### config.mk
export PLATFORM = asap7
export DESIGN_NAME = countdown_clock_flat
export DESIGN_NICKNAME = d
export VERILOG_FILES = /design/src/rtl/countdown_clock_if.sv /design/src/rtl/countdown_clock.sv /design/src/flat_wrapper.sv
export SDC_FILE = /design/constraint.sdc
export NUM_CORES = 1
export LEC_CHECK = 0
export ABC_AREA = 1
export BUFFER_PORTS_ARGS = -buffer_cell BUFx2_ASAP7_75t_R
export CAP_MARGIN = 30
export CORE_MARGIN = 1
export CORE_UTILIZATION = 54
export CORNER = BC
export DETAILED_ROUTE_END_ITERATION = 8
export PLACE_DENSITY_LB_ADDON = 0.12
export SYNTH_ARGS = -nofsm -noshare
export SYNTH_HDL_FRONTEND = slang
export SYNTH_SLANG_ARGS = --single-unit
### constraint.sdc
# times in ps, capacitances in fF
create_clock -name clk -period 325 [get_ports clk]
set_input_delay 16.25 -clock clk [delete_from_list [all_inputs] [get_ports clk]]
set_output_delay 16.25 -clock clk [all_outputs]
set_load 2 [all_outputs]
### src/rtl/countdown_clock_if.sv
// Control, load and status signals of the hh:mm:ss countdown timer.
// The master drives ticks, commands and limits; the slave (the timer) drives the counts and pulses.
interface countdown_clock_if #(
    parameter int WIDTH = 32
);
    logic             en;
    logic             load;
    logic             start;
    logic             stop;
    logic [WIDTH-1:0] load_sec;
    logic [WIDTH-1:0] load_min;
    logic [WIDTH-1:0] load_hrs;
    logic [WIDTH-1:0] count_max;
    logic [WIDTH-1:0] count_max_hrs;
    logic [WIDTH-1:0] count_sec;
    logic [WIDTH-1:0] count_min;
    logic [WIDTH-1:0] count_hrs;
    logic             borrow_sec;
    logic             borrow_min;
    logic             running;
    logic             done;

    modport master (
        output en, load, start, stop,
        output load_sec, load_min, load_hrs, count_max, count_max_hrs,
        input  count_sec, count_min, count_hrs,
        input  borrow_sec, borrow_min, running, done
    );

    modport slave (
        input  en, load, start, stop,
        input  load_sec, load_min, load_hrs, count_max, count_max_hrs,
        output count_sec, count_min, count_hrs,
        output borrow_sec, borrow_min, running, done
    );
endinterface

### src/rtl/countdown_clock.sv
// Down-counting hh:mm:ss timer with borrow cascade sec -> min -> hrs.
// It pulses done when the count reaches 00:00:00 and never wraps below zero.
module countdown_clock #(
    parameter int WIDTH = 32
) (
    input  logic              clk,
    input  logic              reset,
    countdown_clock_if.slave  bus
);
    typedef enum logic [1:0] {IDLE, RUN, PAUSE} state_t;

    state_t           state;
    logic [WIDTH-1:0] sec_q;
    logic [WIDTH-1:0] min_q;
    logic [WIDTH-1:0] hrs_q;
    logic             borrow_sec_q;
    logic             borrow_min_q;
    logic             running_q;
    logic             done_q;

    logic [WIDTH-1:0] dec_sec;
    logic [WIDTH-1:0] dec_min;
    logic [WIDTH-1:0] dec_hrs;
    logic             dec_borrow_sec;
    logic             dec_borrow_min;
    logic             dec_zero;
    logic             counts_zero;
    logic [WIDTH-1:0] clamp_sec;
    logic [WIDTH-1:0] clamp_min;
    logic [WIDTH-1:0] clamp_hrs;

    // One-second step; a zero field is only ever reloaded, never decremented.
    always_comb begin
        dec_sec        = sec_q;
        dec_min        = min_q;
        dec_hrs        = hrs_q;
        dec_borrow_sec = 1'b0;
        dec_borrow_min = 1'b0;
        if (sec_q != '0) begin
            dec_sec = sec_q - WIDTH'(1);
        end else if (min_q != '0) begin
            dec_sec        = bus.count_max;
            dec_min        = min_q - WIDTH'(1);
            dec_borrow_sec = 1'b1;
        end else if (hrs_q != '0) begin
            dec_sec        = bus.count_max;
            dec_min        = bus.count_max;
            dec_hrs        = hrs_q - WIDTH'(1);
            dec_borrow_sec = 1'b1;
            dec_borrow_min = 1'b1;
        end
    end

    assign dec_zero    = (dec_sec == '0) && (dec_min == '0) && (dec_hrs == '0);
    assign counts_zero = (sec_q == '0) && (min_q == '0) && (hrs_q == '0);

    assign clamp_sec = (bus.load_sec > bus.count_max)     ? bus.count_max     : bus.load_sec;
    assign clamp_min = (bus.load_min > bus.count_max)     ? bus.count_max     : bus.load_min;
    assign clamp_hrs = (bus.load_hrs > bus.count_max_hrs) ? bus.count_max_hrs : bus.load_hrs;

    // Command priority is load > stop > start > en; pulses default low every cycle.
    always_ff @(posedge clk) begin
        if (reset) begin
            state        <= IDLE;
            sec_q        <= '0;
            min_q        <= '0;
            hrs_q        <= '0;
            borrow_sec_q <= 1'b0;
            borrow_min_q <= 1'b0;
            running_q    <= 1'b0;
            done_q       <= 1'b0;
        end else begin
            borrow_sec_q <= 1'b0;
            borrow_min_q <= 1'b0;
            done_q       <= 1'b0;
            if (bus.load) begin
                sec_q     <= clamp_sec;
                min_q     <= clamp_min;
                hrs_q     <= clamp_hrs;
                state     <= IDLE;
                running_q <= 1'b0;
            end else if (bus.stop && state == RUN) begin
                state     <= PAUSE;
                running_q <= 1'b0;
            end else if (bus.start && state != RUN) begin
                if (counts_zero) begin
                    done_q    <= 1'b1;
                    state     <= IDLE;
                    running_q <= 1'b0;
                end else begin
                    state     <= RUN;
                    running_q <= 1'b1;
                end
            end else if (bus.en && state == RUN) begin
                sec_q        <= dec_sec;
                min_q        <= dec_min;
                hrs_q        <= dec_hrs;
                borrow_sec_q <= dec_borrow_sec;
                borrow_min_q <= dec_borrow_min;
                // The tick that lands on 00:00:00 finishes the countdown immediately.
                if (dec_zero) begin
                    done_q    <= 1'b1;
                    state     <= IDLE;
                    running_q <= 1'b0;
                end
            end
        end
    end

    assign bus.count_sec  = sec_q;
    assign bus.count_min  = min_q;
    assign bus.count_hrs  = hrs_q;
    assign bus.borrow_sec = borrow_sec_q;
    assign bus.borrow_min = borrow_min_q;
    assign bus.running    = running_q;
    assign bus.done       = done_q;
endmodule

### src/flat_wrapper.sv
// flat-port wrapper written by rule: the top's interface ports become plain ports
module countdown_clock_flat 
#(
    parameter int WIDTH = 32
)
  (clk, reset, bus_en, bus_load, bus_start, bus_stop, bus_load_sec, bus_load_min, bus_load_hrs, bus_count_max, bus_count_max_hrs, bus_count_sec, bus_count_min, bus_count_hrs, bus_borrow_sec, bus_borrow_min, bus_running, bus_done);
  countdown_clock_if #(.WIDTH(WIDTH)) bus_i ();
  input  logic clk;
  input  logic reset;
  input wire logic [$bits(bus_i.en)-1:0] bus_en;
  input wire logic [$bits(bus_i.load)-1:0] bus_load;
  input wire logic [$bits(bus_i.start)-1:0] bus_start;
  input wire logic [$bits(bus_i.stop)-1:0] bus_stop;
  input wire logic [$bits(bus_i.load_sec)-1:0] bus_load_sec;
  input wire logic [$bits(bus_i.load_min)-1:0] bus_load_min;
  input wire logic [$bits(bus_i.load_hrs)-1:0] bus_load_hrs;
  input wire logic [$bits(bus_i.count_max)-1:0] bus_count_max;
  input wire logic [$bits(bus_i.count_max_hrs)-1:0] bus_count_max_hrs;
  output wire logic [$bits(bus_i.count_sec)-1:0] bus_count_sec;
  output wire logic [$bits(bus_i.count_min)-1:0] bus_count_min;
  output wire logic [$bits(bus_i.count_hrs)-1:0] bus_count_hrs;
  output wire logic [$bits(bus_i.borrow_sec)-1:0] bus_borrow_sec;
  output wire logic [$bits(bus_i.borrow_min)-1:0] bus_borrow_min;
  output wire logic [$bits(bus_i.running)-1:0] bus_running;
  output wire logic [$bits(bus_i.done)-1:0] bus_done;
  assign bus_i.en = bus_en;
  assign bus_i.load = bus_load;
  assign bus_i.start = bus_start;
  assign bus_i.stop = bus_stop;
  assign bus_i.load_sec = bus_load_sec;
  assign bus_i.load_min = bus_load_min;
  assign bus_i.load_hrs = bus_load_hrs;
  assign bus_i.count_max = bus_count_max;
  assign bus_i.count_max_hrs = bus_count_max_hrs;
  assign bus_count_sec = bus_i.count_sec;
  assign bus_count_min = bus_i.count_min;
  assign bus_count_hrs = bus_i.count_hrs;
  assign bus_borrow_sec = bus_i.borrow_sec;
  assign bus_borrow_min = bus_i.borrow_min;
  assign bus_running = bus_i.running;
  assign bus_done = bus_i.done;
  countdown_clock #(.WIDTH(WIDTH)) u_core (.clk(clk), .reset(reset), .bus(bus_i));
endmodule
==> summary.md, run 1 <==
| Metric | Value |
|---|---|
| Worst slew pin tran | 181.9 ps |
| CTS tree | built |
| Die W | 22.18 µm |
| Gpl congestion | 0.6281 |
| Status | completed |
| Commonest non-fill, non-tap cell in the layout | BUFx2 |
| Initial DRC count | 321 |
| Final number of hold-violating endpoints | 0 |
| Synth cell types | 44 |
| Startpoint Class | flip-flop |
| Crit path cell chain | NAND2x2 > NOR2x1 > NAND2x1 > NOR2x2 > BUFx3 > AND2x4 > NAND2x2 > BUFx6f > OAI21x1 > AOI21x1 > NOR2x1 > NAND2x1 > NOR2x1 > NAND2x1 > NOR2x1 > NAND2x1 > NOR2x1 > AOI21x1 > NAND2x1 > AOI21x1 |
| RSZ-0062 raised after global routing | true |
| Peak VDD IR | 3.199 mV |
| Syn nets | 2284 |
| Drt pass-1 iters | 4 |
| WP data arrival | 369 ps |
| Prevailing post-synth register cell | DFFHQNx1 |
| Warning count from the yosys run | 1 |
| Post-synthesis sequential area ratio | 0.1339 |
| Longest Clk Path Bufs | 2 |
| N_diodes | 0 |
| Root Driver | BUFx4 |
| Area grow syn2layout | 25.12% |
| Place WS | -2.049 ps |
| Slowest cell on the critical path | DFFHQNx1 |
| Vias per cell | 7.404 |
| Setup Skew | 6.556 ps |
| Gr usage total | 0.1650 |
| Die Height | 22.18 µm |
| Fin crit share | 0.9984 |
| Inserted Clock Buffers | 9 |
| Yosys reg bits | 101 |
| Final TNS setup | 0 ps |
| Largest net degree at the start of global routing | 54 |
| Final worst setup slack | 0.5191 ps |
| Vias after detailed routing | 21206 |
| Slew Limit Fails | 0 |
| Fraction of registers with async set or reset after synthesis | 0 |
| Synth Instances | 2118 |
| Setup violators final | 0 |
| Final WL | 6893 µm |
| Min Clock Period, post-route | 324.5 ps |
| MaxCap Viol Count | 0 |
| Max H-tree Level | 3 |
| Kind of critical path | flip-flop to flip-flop |
| Number of global-route vias before repair | 19187 |
| CP max FO | 5 |
| Die footprint | 492.1 µm² |
| Routed wire length per instance | 2.407 µm |
| Starting density of the core | 0.5466 |
| IO Pins | 266 |
| Most frequent cells in the layout | 442 x BUFx2, 358 x NAND2x1, 297 x INVx1, 247 x AOI21x1 |
| DRC viols | 0 |
| Fmax | 3082 MHz |
| Pleak | 178.7 nW |
| Clk sinks | 101 |
| Post-DP HPWL | 5536 µm |
| Power, Total | 2.141 mW |
| Count of nets after finishing | 2877 |
| Power per standard cell area | 7778 nW/µm² |
| Total grt overflow | 0 |
| Count of input and output buffers | 265 |
| Slew Limit Headroom | 0.4316 |
| Mapped Area | 220.0 µm² |
| First-pass GRT wire length | 10170 µm |
| Critical Path End Type | flip-flop |
| Core area | 402.4 µm² |
| Row Count | 74 |
| CP peak stage delay | 48 ps |
| Reg clk slew, reported paths | 28 ps |
| Synth Area per Inst | 0.1039 µm² |
| HP Class | primary input to flip-flop |
| Clock Latency Late Sink | 57 ps |
| Layout cell share with drive strength beyond 1 | 0.3586 |
| Number of nets still failing antenna checks after routing | 0 |
| Worst path required time | 370 ps |
## metrics by stage
| stage | cell area, µm² | hold WS, ps | utilization | instances |
|---|---|---|---|---|
| floorplan | 220.3 | 20.05 | - | 2118 |
| global placement | 254.0 | 37.19 | 0.6311 | 2624 |
| detailed placement | 254.0 | 37.66 | 0.6311 | 2624 |
| CTS | 269.0 | 0.1049 | 0.6684 | 2815 |
| global route | 275.2 | 0.8270 | 0.6839 | 2864 |
| finish | 275.2 | 1.288 | 0.6839 | 2864 |
## final timing paths
check / from / to / slack, ps / cells after the start
worst max-delay path: u_core.bus.count_min[17] / u_core.state[0] / 0.5 / 20
worst min-delay path: bus_load_sec[21] / u_core.bus.count_sec[21] / 1 / 6
worst max register to register: u_core.bus.count_min[17] / u_core.state[0] / 0.5 / 20
worst min register to register: u_core.bus.count_sec[18] / u_core.bus.count_sec[18] / 50 / 2
## where the power goes
group	switching [mW]	internal, mW	total, mW
combinational	0.725	0.553	1.28
clock	0.199	0.124	0.323
sequential	0.0305	0.509	0.540
total	0.954	1.19	2.14
## cell families (layout without fill, tap and decap cells)
logic type	after synthesis	in the layout	synth area share
buf+inv	416	1014	0.1029
compound gates	670	670	0.3278
xor+xnor	59	59	0.04301
flops	101	101	0.1339
fa+ha+maj	11	11	0.006562
simple gates	861	861	0.3859
## layer usage
layer / routed length, µm / global-route usage / up-vias
M3: 3363 / 0.3445 / 1677
M7: 4 / 0.0009240 / -
M6: 0 / 0 / 4
M4: 944 / 0.04590 / 181
M1: - / - / 8051
M5: 181 / 0.02870 / 4
M2: 2399 / 0.3780 / 11289
## worst max-delay path, delay by kind of cell (launching register included)
kind | cells | cell delay [ps]
buf+inv | 2 | 34
compound gates | 4 | 45
simple gates | 14 | 183
flops | 1 | 48
## final cells by class
class                           instances  area, µm²
Clock inverter                          6     0.8311
Multi-Input combinational cell       1601      169.6
Fill cell                            2362      127.2
Sequential cell                       101      29.54
Clock buffer                           10      1.356
Inverter                              306      13.57
Timing Repair Buffer                  692      55.99
Tap cell                              148      4.316
## cells in the mapped netlist, types with 11 or more instances
| cell | instances | area, µm² |
|---|---|---|
| NAND2x1 | 375 | 32.81 |
| INVx1 | 302 | 13.21 |
| AOI21x1 | 247 | 28.81 |
| NOR2x1 | 228 | 19.95 |
| AO21x1 | 223 | 19.51 |
| OAI21x1 | 108 | 12.60 |
| DFFHQNx1 | 101 | 29.45 |
| BUFx2 | 92 | 6.707 |
| NAND3x1 | 74 | 11.87 |
| AND2x2 | 53 | 4.636 |
| OA21x2 | 47 | 4.797 |
| XOR2x2 | 40 | 6.415 |
| AND3x1 | 38 | 3.324 |
| NOR3x1 | 21 | 3.368 |
| NOR2x2 | 20 | 2.916 |
| XNOR2x2 | 19 | 3.047 |
| NAND2x2 | 13 | 1.895 |
| AOI22x1 | 12 | 1.750 |
| MAJx2 | 11 | 1.443 |
## what timing repair did
action / CTS / global route
hold buffers: 173 / 4
gates cloned: 0 / 3
gates resized for setup: 1 / 38
setup buffers: 2 / 42
hold endpoints to repair: 98 / 6
endpoints found under the setup margin: 2 / 3
pin swaps: 4 / 71
## state kept, by name, summed over array words and instances (netlist names)
| signal | flops |
|---|---|
| u_core.bus.done | 1 |
| u_core.bus.count_min | 32 |
| u_core.state | 2 |
| u_core.bus.borrow_min | 1 |
| u_core.bus.count_hrs | 32 |
| u_core.bus.count_sec | 32 |
| u_core.bus.borrow_sec | 1 |
Power figures use the tool's default switching activity.
==> run 2: changes to the inputs <==
--- a/config.mk
+++ b/config.mk
@@ -8,8 +8,10 @@
 export ABC_AREA = 1
 export BUFFER_PORTS_ARGS = -buffer_cell BUFx2_ASAP7_75t_R
 export CAP_MARGIN = 30
+export CELL_PAD_IN_SITES_DETAIL_PLACEMENT = 0
+export CELL_PAD_IN_SITES_GLOBAL_PLACEMENT = 1
 export CORE_MARGIN = 1
-export CORE_UTILIZATION = 54
+export CORE_UTILIZATION = 40
 export CORNER = BC
 export DETAILED_ROUTE_END_ITERATION = 8
 export PLACE_DENSITY_LB_ADDON = 0.12
==> run 2 against run 1 <==
Compared with the run above:
- the run now ends with negative setup slack unresolved
- hold slack better by 1.7 ps
- design area is 0.72% lower
- sequential power hardly changed
- largest power group unchanged
==> summary.md, run 2 (synthesis gave the netlist of run 1 again) <==
| Metric | Value |
|---|---|
| Highest metal used | M5 |
| CP peak stage delay | 41 ps (-7 ps) |
| Fmax | 3025 MHz (-1.8%) |
| DRC viols | 0 (unchanged) |
| Hold_ws | 3.000 ps (+1.711 ps) |
| Status | finished, violations left |
| Slew Limit Headroom | 0.4006 (-0.03098) |
| Vias after detailed routing | 20619 (-2.8%) |
| Row Count | 86 (+16%) |
| Die Height | 25.45 µm (+15%) |
| M4 routed WL | 712 µm (-25%) |
| Number of global-route vias before repair | 18608 (-3.0%) |
| Vias per cell | 7.258 (-2.0%) |
| CTS tree | built |
| Worst slew pin tran | 191.8 ps (+9.913 ps) |
| Power per standard cell area | 8092 nW/µm² (+4.0%) |
| Fin util | 0.5033 (-0.1806) |
| RSZ-0062 raised after global routing | true |
| Worst path required time | 361 ps (-8 ps) |
| Largest net degree at the start of global routing | 118 (+120%) |
| Post-DP HPWL | 6155 µm (+11%) |
| Failing checks | negative setup slack |
| Longest Clk Path Bufs | 2 (unchanged) |
| Commonest non-fill, non-tap cell in the layout | NAND2x1 |
| N_diodes | 0 (unchanged) |
| Setup Skew | 3.905 ps (-2.650 ps) |
| Gpl congestion | 0.6158 (-2.0%) |
| Non-Filler Instances | 2841 (-0.80%) |
| Gr usage total | 0.1366 (-0.02840) |
| Count of input and output buffers | 265 (unchanged) |
| M3 wire len | 3612 µm (+7.4%) |
| Startpoint Class | flip-flop |
| Routed wire length per instance | 2.629 µm (+9.2%) |
| Die W | 25.45 µm (+15%) |
| IO Pins | 266 (unchanged) |
| Critical Path End Type | flip-flop |
| Most frequent cells in the layout | 364 x NAND2x1, 356 x BUFx2, 298 x INVx1, 254 x BUFx3, 247 x AOI21x1 |
| CP max FO | 18 (+13) |
| Worst path bufs/invs | 2 (unchanged) |
| Area grow syn2layout | 24.22% |
| Pleak | 178.7 nW (about the same) |
| Total grt overflow | 0 (unchanged) |
| Reg clk slew, reported paths | 16 ps (-11 ps) |
| Crit path cell chain | NAND2x1 > NOR2x1 > NAND2x1 > NOR2x2 > NAND2x2 > INVx3 > BUFx10 > AO21x1 > OA21x2 > NAND2x1 > NOR2x1 > NAND2x1 > NOR2x1 > NAND2x1 > NOR2x1 > AOI21x1 > NAND2x1 > AOI21x1 |
| First-pass GRT wire length | 10810 µm (+6.4%) |
| Slowest cell on the critical path | DFFHQNx1 |
| Fin crit share | 1.017 (+0.01874) |
| M2 wire length | 2928 µm (+22%) |
| Clock Latency Late Sink | 47 ps (-9 ps) |
| Core area | 542.9 µm² (+35%) |
| Crit-path most repeated cell | NAND2x1 |
| Drt pass-1 iters | 4 (unchanged) |
| Initial DRC count | 294 (-8.4%) |
| Slew Limit Fails | 0 (unchanged) |
| Peak VDD IR | 2.811 mV (-12%) |
| Clk sinks | 101 (unchanged) |
| Setup violators final | 2 (+2) |
| Final number of hold-violating endpoints | 0 (unchanged) |
| Count of nets after finishing | 2831 (-1.6%) |
| Starting density of the core | 0.4052 (-0.1414) |
| Inserted Clock Buffers | 9 (unchanged) |
| Delay-heaviest family, CP | simple AND/OR/NAND/NOR gates |
| Kind of critical path | flip-flop to flip-flop |
| Die footprint | 647.8 µm² (+32%) |
| WP data arrival | 367 ps (-2 ps) |
| Max H-tree Level | 3 (unchanged) |
| Number of nets still failing antenna checks after routing | 0 (unchanged) |
| Final TNS setup | -10.94 ps (-10.94 ps) |
| Min Clock Period, post-route | 330.6 ps (+6.089 ps) |
| Placed insts | 2708 (+3.2%) |
| Final WL | 7470 µm (+8.4%) |
| MaxCap Viol Count | 0 (unchanged) |
| Root Driver | BUFx8 |
| Final worst setup slack | -5.570 ps (-6.089 ps) |
| Layout cell share with drive strength beyond 1 | 0.3432 (-0.01542) |
| HP Class | primary input to flip-flop |
[run 2: cell count changes in the layout (fill, tap and decap cells not counted), moves of 6 or more]
cell / delta
NAND2x1: +6
BUFx8: +9
BUFx2: -86
NAND2x2: -6
BUFx3: +35
BUFx4: -9
BUFx6f: +6
[run 2: through the flow]
stage / area [µm²] / total power [mW] / worst slack [ps]
2_1_floorplan: 220.3 / 1.428 / -7.760
3_3_place_gp: 260.2 / 1.783 / 2.645
3_5_place_dp: 260.2 / 1.786 / -1.147
4_1_cts: 269.4 / 2.191 / 0.5932
5_1_grt: 273.3 / 2.276 / -9.719
6_report: 273.3 / 2.211 / -5.570
[run 2: metal layers]
metal	vias to the layer above	global-route usage
M4	186	0.03454
M5	0	0.03094
M2	11245	0.3157
M3	1229	0.2799
M1	7959	-
M6	0	0
M7	-	0
[run 2: layout make-up]
cell class / count / area (µm²)
Fill cell: 3203 / 269.7
Timing Repair Buffer: 646 / 53.73
Clock buffer: 13 / 2.435
Clock inverter: 2 / 0.1458
Inverter: 306 / 13.56
Multi-Input combinational cell: 1601 / 168.9
Tap cell: 172 / 5.016
Sequential cell: 101 / 29.54
[run 2: what timing repair did]
item,4_1_cts,5_1_grt
setup buffers,0,27
endpoints found under the hold margin,58,0
pin swaps,2,52
hold buffers,90,0
gates cloned,0,0
endpoints found under the setup margin,3,3
gates resized for setup,1,24
[run 2: path summary, 6_finish.rpt]
check	slack, ps	cells past startpoint	from	endpoint
max	-6	18	u_core.bus.count_sec[9]	u_core.state[0]
min	3	5	bus_load_sec[28]	u_core.bus.count_sec[28]
max reg2reg	-6	18	u_core.bus.count_sec[9]	u_core.state[0]
min reg2reg	50	2	u_core.bus.count_hrs[30]	u_core.bus.count_hrs[30]
[run 2: where the power goes]
| group | switching (mW) | internal (mW) | total (mW) |
|---|---|---|---|
| Sequential | 0.0305 | 0.512 | 0.542 |
| Combinational | 0.724 | 0.556 | 1.28 |
| Clock | 0.187 | 0.201 | 0.388 |
| Total | 0.942 | 1.27 | 2.21 |
[run 2: tightest hold or removal path, delay by kind of cell]
kind / cells / cell delay [ps]
simple gates: 1 / 9
compound gates: 2 / 15
buf+inv: 2 / 21
==> run 3: changes to the inputs <==
==> constraint.sdc (replaced) <==
# times in ps, capacitances in fF
create_clock -name clk -period 325 [get_ports clk]
set_input_delay 97.5 -clock clk [delete_from_list [all_inputs] [get_ports clk]]
set_output_delay 97.5 -clock clk [all_outputs]
set_load 2 [all_outputs]
==> run 3 against run 2 <==
Compared with the run above:
- the run still ends with negative setup slack unresolved
- die area unchanged
- worst setup slack worse by 6.1 ps
- routed wire length down 0.23%
==> summary.md, run 3 (synthesis gave the netlist of run 1 again) <==
| Metric | Value |
|---|---|
| Routed wire length per instance | 2.505 µm (-4.7%) |
| Drt pass-1 iters | 4 (unchanged) |
| Peak VDD IR | 2.622 mV (-6.7%) |
| Count of nets after finishing | 2964 (+4.7%) |
| Final number of hold-violating endpoints | 0 (unchanged) |
| Crit path cell chain | NAND2x2 > NOR2x1 > NAND2x1 > NOR2x2 > NAND2x2 > OAI21x1 > BUFx3 > BUFx4f > NOR2x2 > AOI21x1 > NAND2x1 > NOR2x1 > NAND2x1 > NOR2x1 > NAND2x1 > NOR2x1 > AOI21x1 > NAND2x1 > AOI21x1 |
| Vias per cell | 7.048 (-2.9%) |
| N_diodes | 0 (unchanged) |
| Gpl congestion | 0.6091 (-1.1%) |
| WP data arrival | 375 ps (+9 ps) |
| Fin util | 0.5291 (+0.02578) |
| Total grt overflow | 0 (unchanged) |
| Slowest cell on the critical path | DFFHQNx2 |
| Critical Path End Type | flip-flop |
| Count of input and output buffers | 265 (unchanged) |
| MaxCap Viol Count | 0 (unchanged) |
| Pleak | 191.3 nW (+7.1%) |
| Vias after detailed routing | 20967 (+1.7%) |
| Inserted Clock Buffers | 9 (unchanged) |
| Commonest non-fill, non-tap cell in the layout | BUFx3 |
| Worst slew pin tran | 149.0 ps (-42.77 ps) |
| Area grow syn2layout | 30.59% |
| Fillers | 3241 (+1.2%) |
| Number of nets still failing antenna checks after routing | 0 (unchanged) |
| Die Height | 25.45 µm (unchanged) |
| CTS tree | built |
| Clk sinks | 101 (unchanged) |
| Core area | 542.9 µm² (unchanged) |
| Starting density of the core | 0.4052 (unchanged) |
| Max H-tree Level | 3 (unchanged) |
| Slew Limit Headroom | 0.5342 (+0.1337) |
| Initial DRC count | 230 (-22%) |
| Number of global-route vias before repair | 19437 (+4.5%) |
| Startpoint Class | flip-flop |
| First-pass GRT wire length | 10940 µm (+1.2%) |
| Setup Skew | 3.882 ps (-0.02342 ps) |
| HP Class | flip-flop to flip-flop |
| Longest Clk Path Bufs | 2 (unchanged) |
| Final worst setup slack | -11.65 ps (-6.078 ps) |
| Most frequent cells in the layout | 468 x BUFx3, 363 x NAND2x1, 297 x INVx1, 267 x BUFx2, 247 x AOI21x1 |
| Area of the multi-input gates | 168.9 µm² (about the same) |
| Status | finished, violations left |
| Crit-path most repeated cell | NAND2x1 |
| Power per standard cell area | 7939 nW/µm² (-1.9%) |
| Die W | 25.45 µm (unchanged) |
| Setup violators final | 3 (+1) |
| DRC viols | 0 (unchanged) |
| CP peak stage delay | 48 ps (+7 ps) |
| IO Pins | 266 (unchanged) |
| Fmax | 2970 MHz (-1.8%) |
| Die footprint | 647.8 µm² (unchanged) |
| Worst path required time | 364 ps (+2 ps) |
| Row Count | 86 (unchanged) |
| Post-DP HPWL | 6208 µm (+0.87%) |
| Failing checks | negative setup slack |
| Reg clk slew, reported paths | 16 ps (about the same) |
| Slew Limit Fails | 0 (unchanged) |
| CP max FO | 6 (-12) |
| Root Driver | BUFx8 |
| Placed inst area | 282.8 µm² (+8.7%) |
| Kind of critical path | flip-flop to flip-flop |
| Min Clock Period, post-route | 336.6 ps (+6.078 ps) |
| Finished Cell Area | 287.3 µm² (+5.1%) |
| Register area | 29.54 µm² (unchanged) |
| Final WL | 7453 µm (-0.23%) |
| Gr usage total | 0.1381 (+0.001471) |
| Layout cell share with drive strength beyond 1 | 0.3753 (+0.03211) |
| Largest net degree at the start of global routing | 55 (-53%) |
| Fin crit share | 1.036 (+0.01870) |
| Hold buffers post-CTS | 0 (-100%) |
| RSZ-0062 raised after global routing | true |
| Hold_ws | 51.33 ps (+48.33 ps) |
| Clock Latency Late Sink | 48 ps (about the same) |
[run 3: cell types whose count changed in the layout (fill, tap and decap cells not counted), moves of 2 or more]
cell    change
BUFx6f      +6
BUFx2      -89
BUFx4f      +2
BUFx24      +2
BUFx3     +214
[run 3: worst max-delay path, delay by kind of cell, from the launching register on]
kind / cells / cell delay, ps
and+or+nand+nor: 13 / 178
AOI/OAI and AO/OA: 4 / 55
DFF: 1 / 48
buffers and inverters: 2 / 40
[run 3: path summary, 6_finish.rpt]
| kind | cells past startpoint | slack [ps] | to | start |
|---|---|---|---|---|
| hold / removal | 2 | 51 | u_core.bus.count_min[27] | u_core.bus.count_min[27] |
| setup / recovery | 19 | -12 | u_core.state[0] | u_core.bus.count_min[19] |
| hold reg to reg | 2 | 51 | u_core.bus.count_min[27] | u_core.bus.count_min[27] |
| setup reg to reg | 19 | -12 | u_core.state[0] | u_core.bus.count_min[19] |
[run 3: cell type report]
| type | count | share of cell area |
|---|---|---|
| clock inverters | 2 | 0.0005075 |
| flip-flops and latches | 101 | 0.1028 |
| multi-input cells | 1601 | 0.5879 |
| repair buffers | 779 | 0.2351 |
| inverters | 306 | 0.04740 |
| clock buffers | 14 | 0.008730 |
| well taps | 172 | 0.01746 |
[run 3: repair_timing]
action / in CTS / in global routing
gates cloned: 1 / 0
resized for setup: 6 / 4
endpoints found under the setup margin: 3 / 3
setup buffers: 8 / 6
pin swaps: 18 / 10
[run 3: power by group]
| group | internal [mW] | leakage (nW) | switching [mW] | total [mW] |
|---|---|---|---|---|
| clock network | 0.205 | 2.33 | 0.192 | 0.398 |
| logic | 0.609 | 172 | 0.731 | 1.34 |
| registers | 0.512 | 16.5 | 0.0309 | 0.543 |
| total | 1.33 | 191 | 0.954 | 2.28 |
[run 3: stage by stage]
step	power, mW	setup WS, ps	instances	TNS [ps]
2_1_floorplan	1.439	-7.760	2118	-15.04
3_3_place_gp	1.878	-26.48	2944	-1876
3_5_place_dp	1.884	-27.93	2944	-2049
4_1_cts	2.277	-5.011	2969	-9.353
5_1_grt	2.348	-20.79	2975	-61.16
6_report	2.281	-11.65	2975	-33.87
[run 3: routing by layer]
metal  vias to the layer above  GRT usage  wire length (µm)
M5                           0    0.02920               211
M1                        8227          -                 -
M2                       11286     0.3131              2806
M7                           -          0                 0
M3                        1272     0.2928              3737
M6                           0          0                 0
M4                         182    0.03077               698
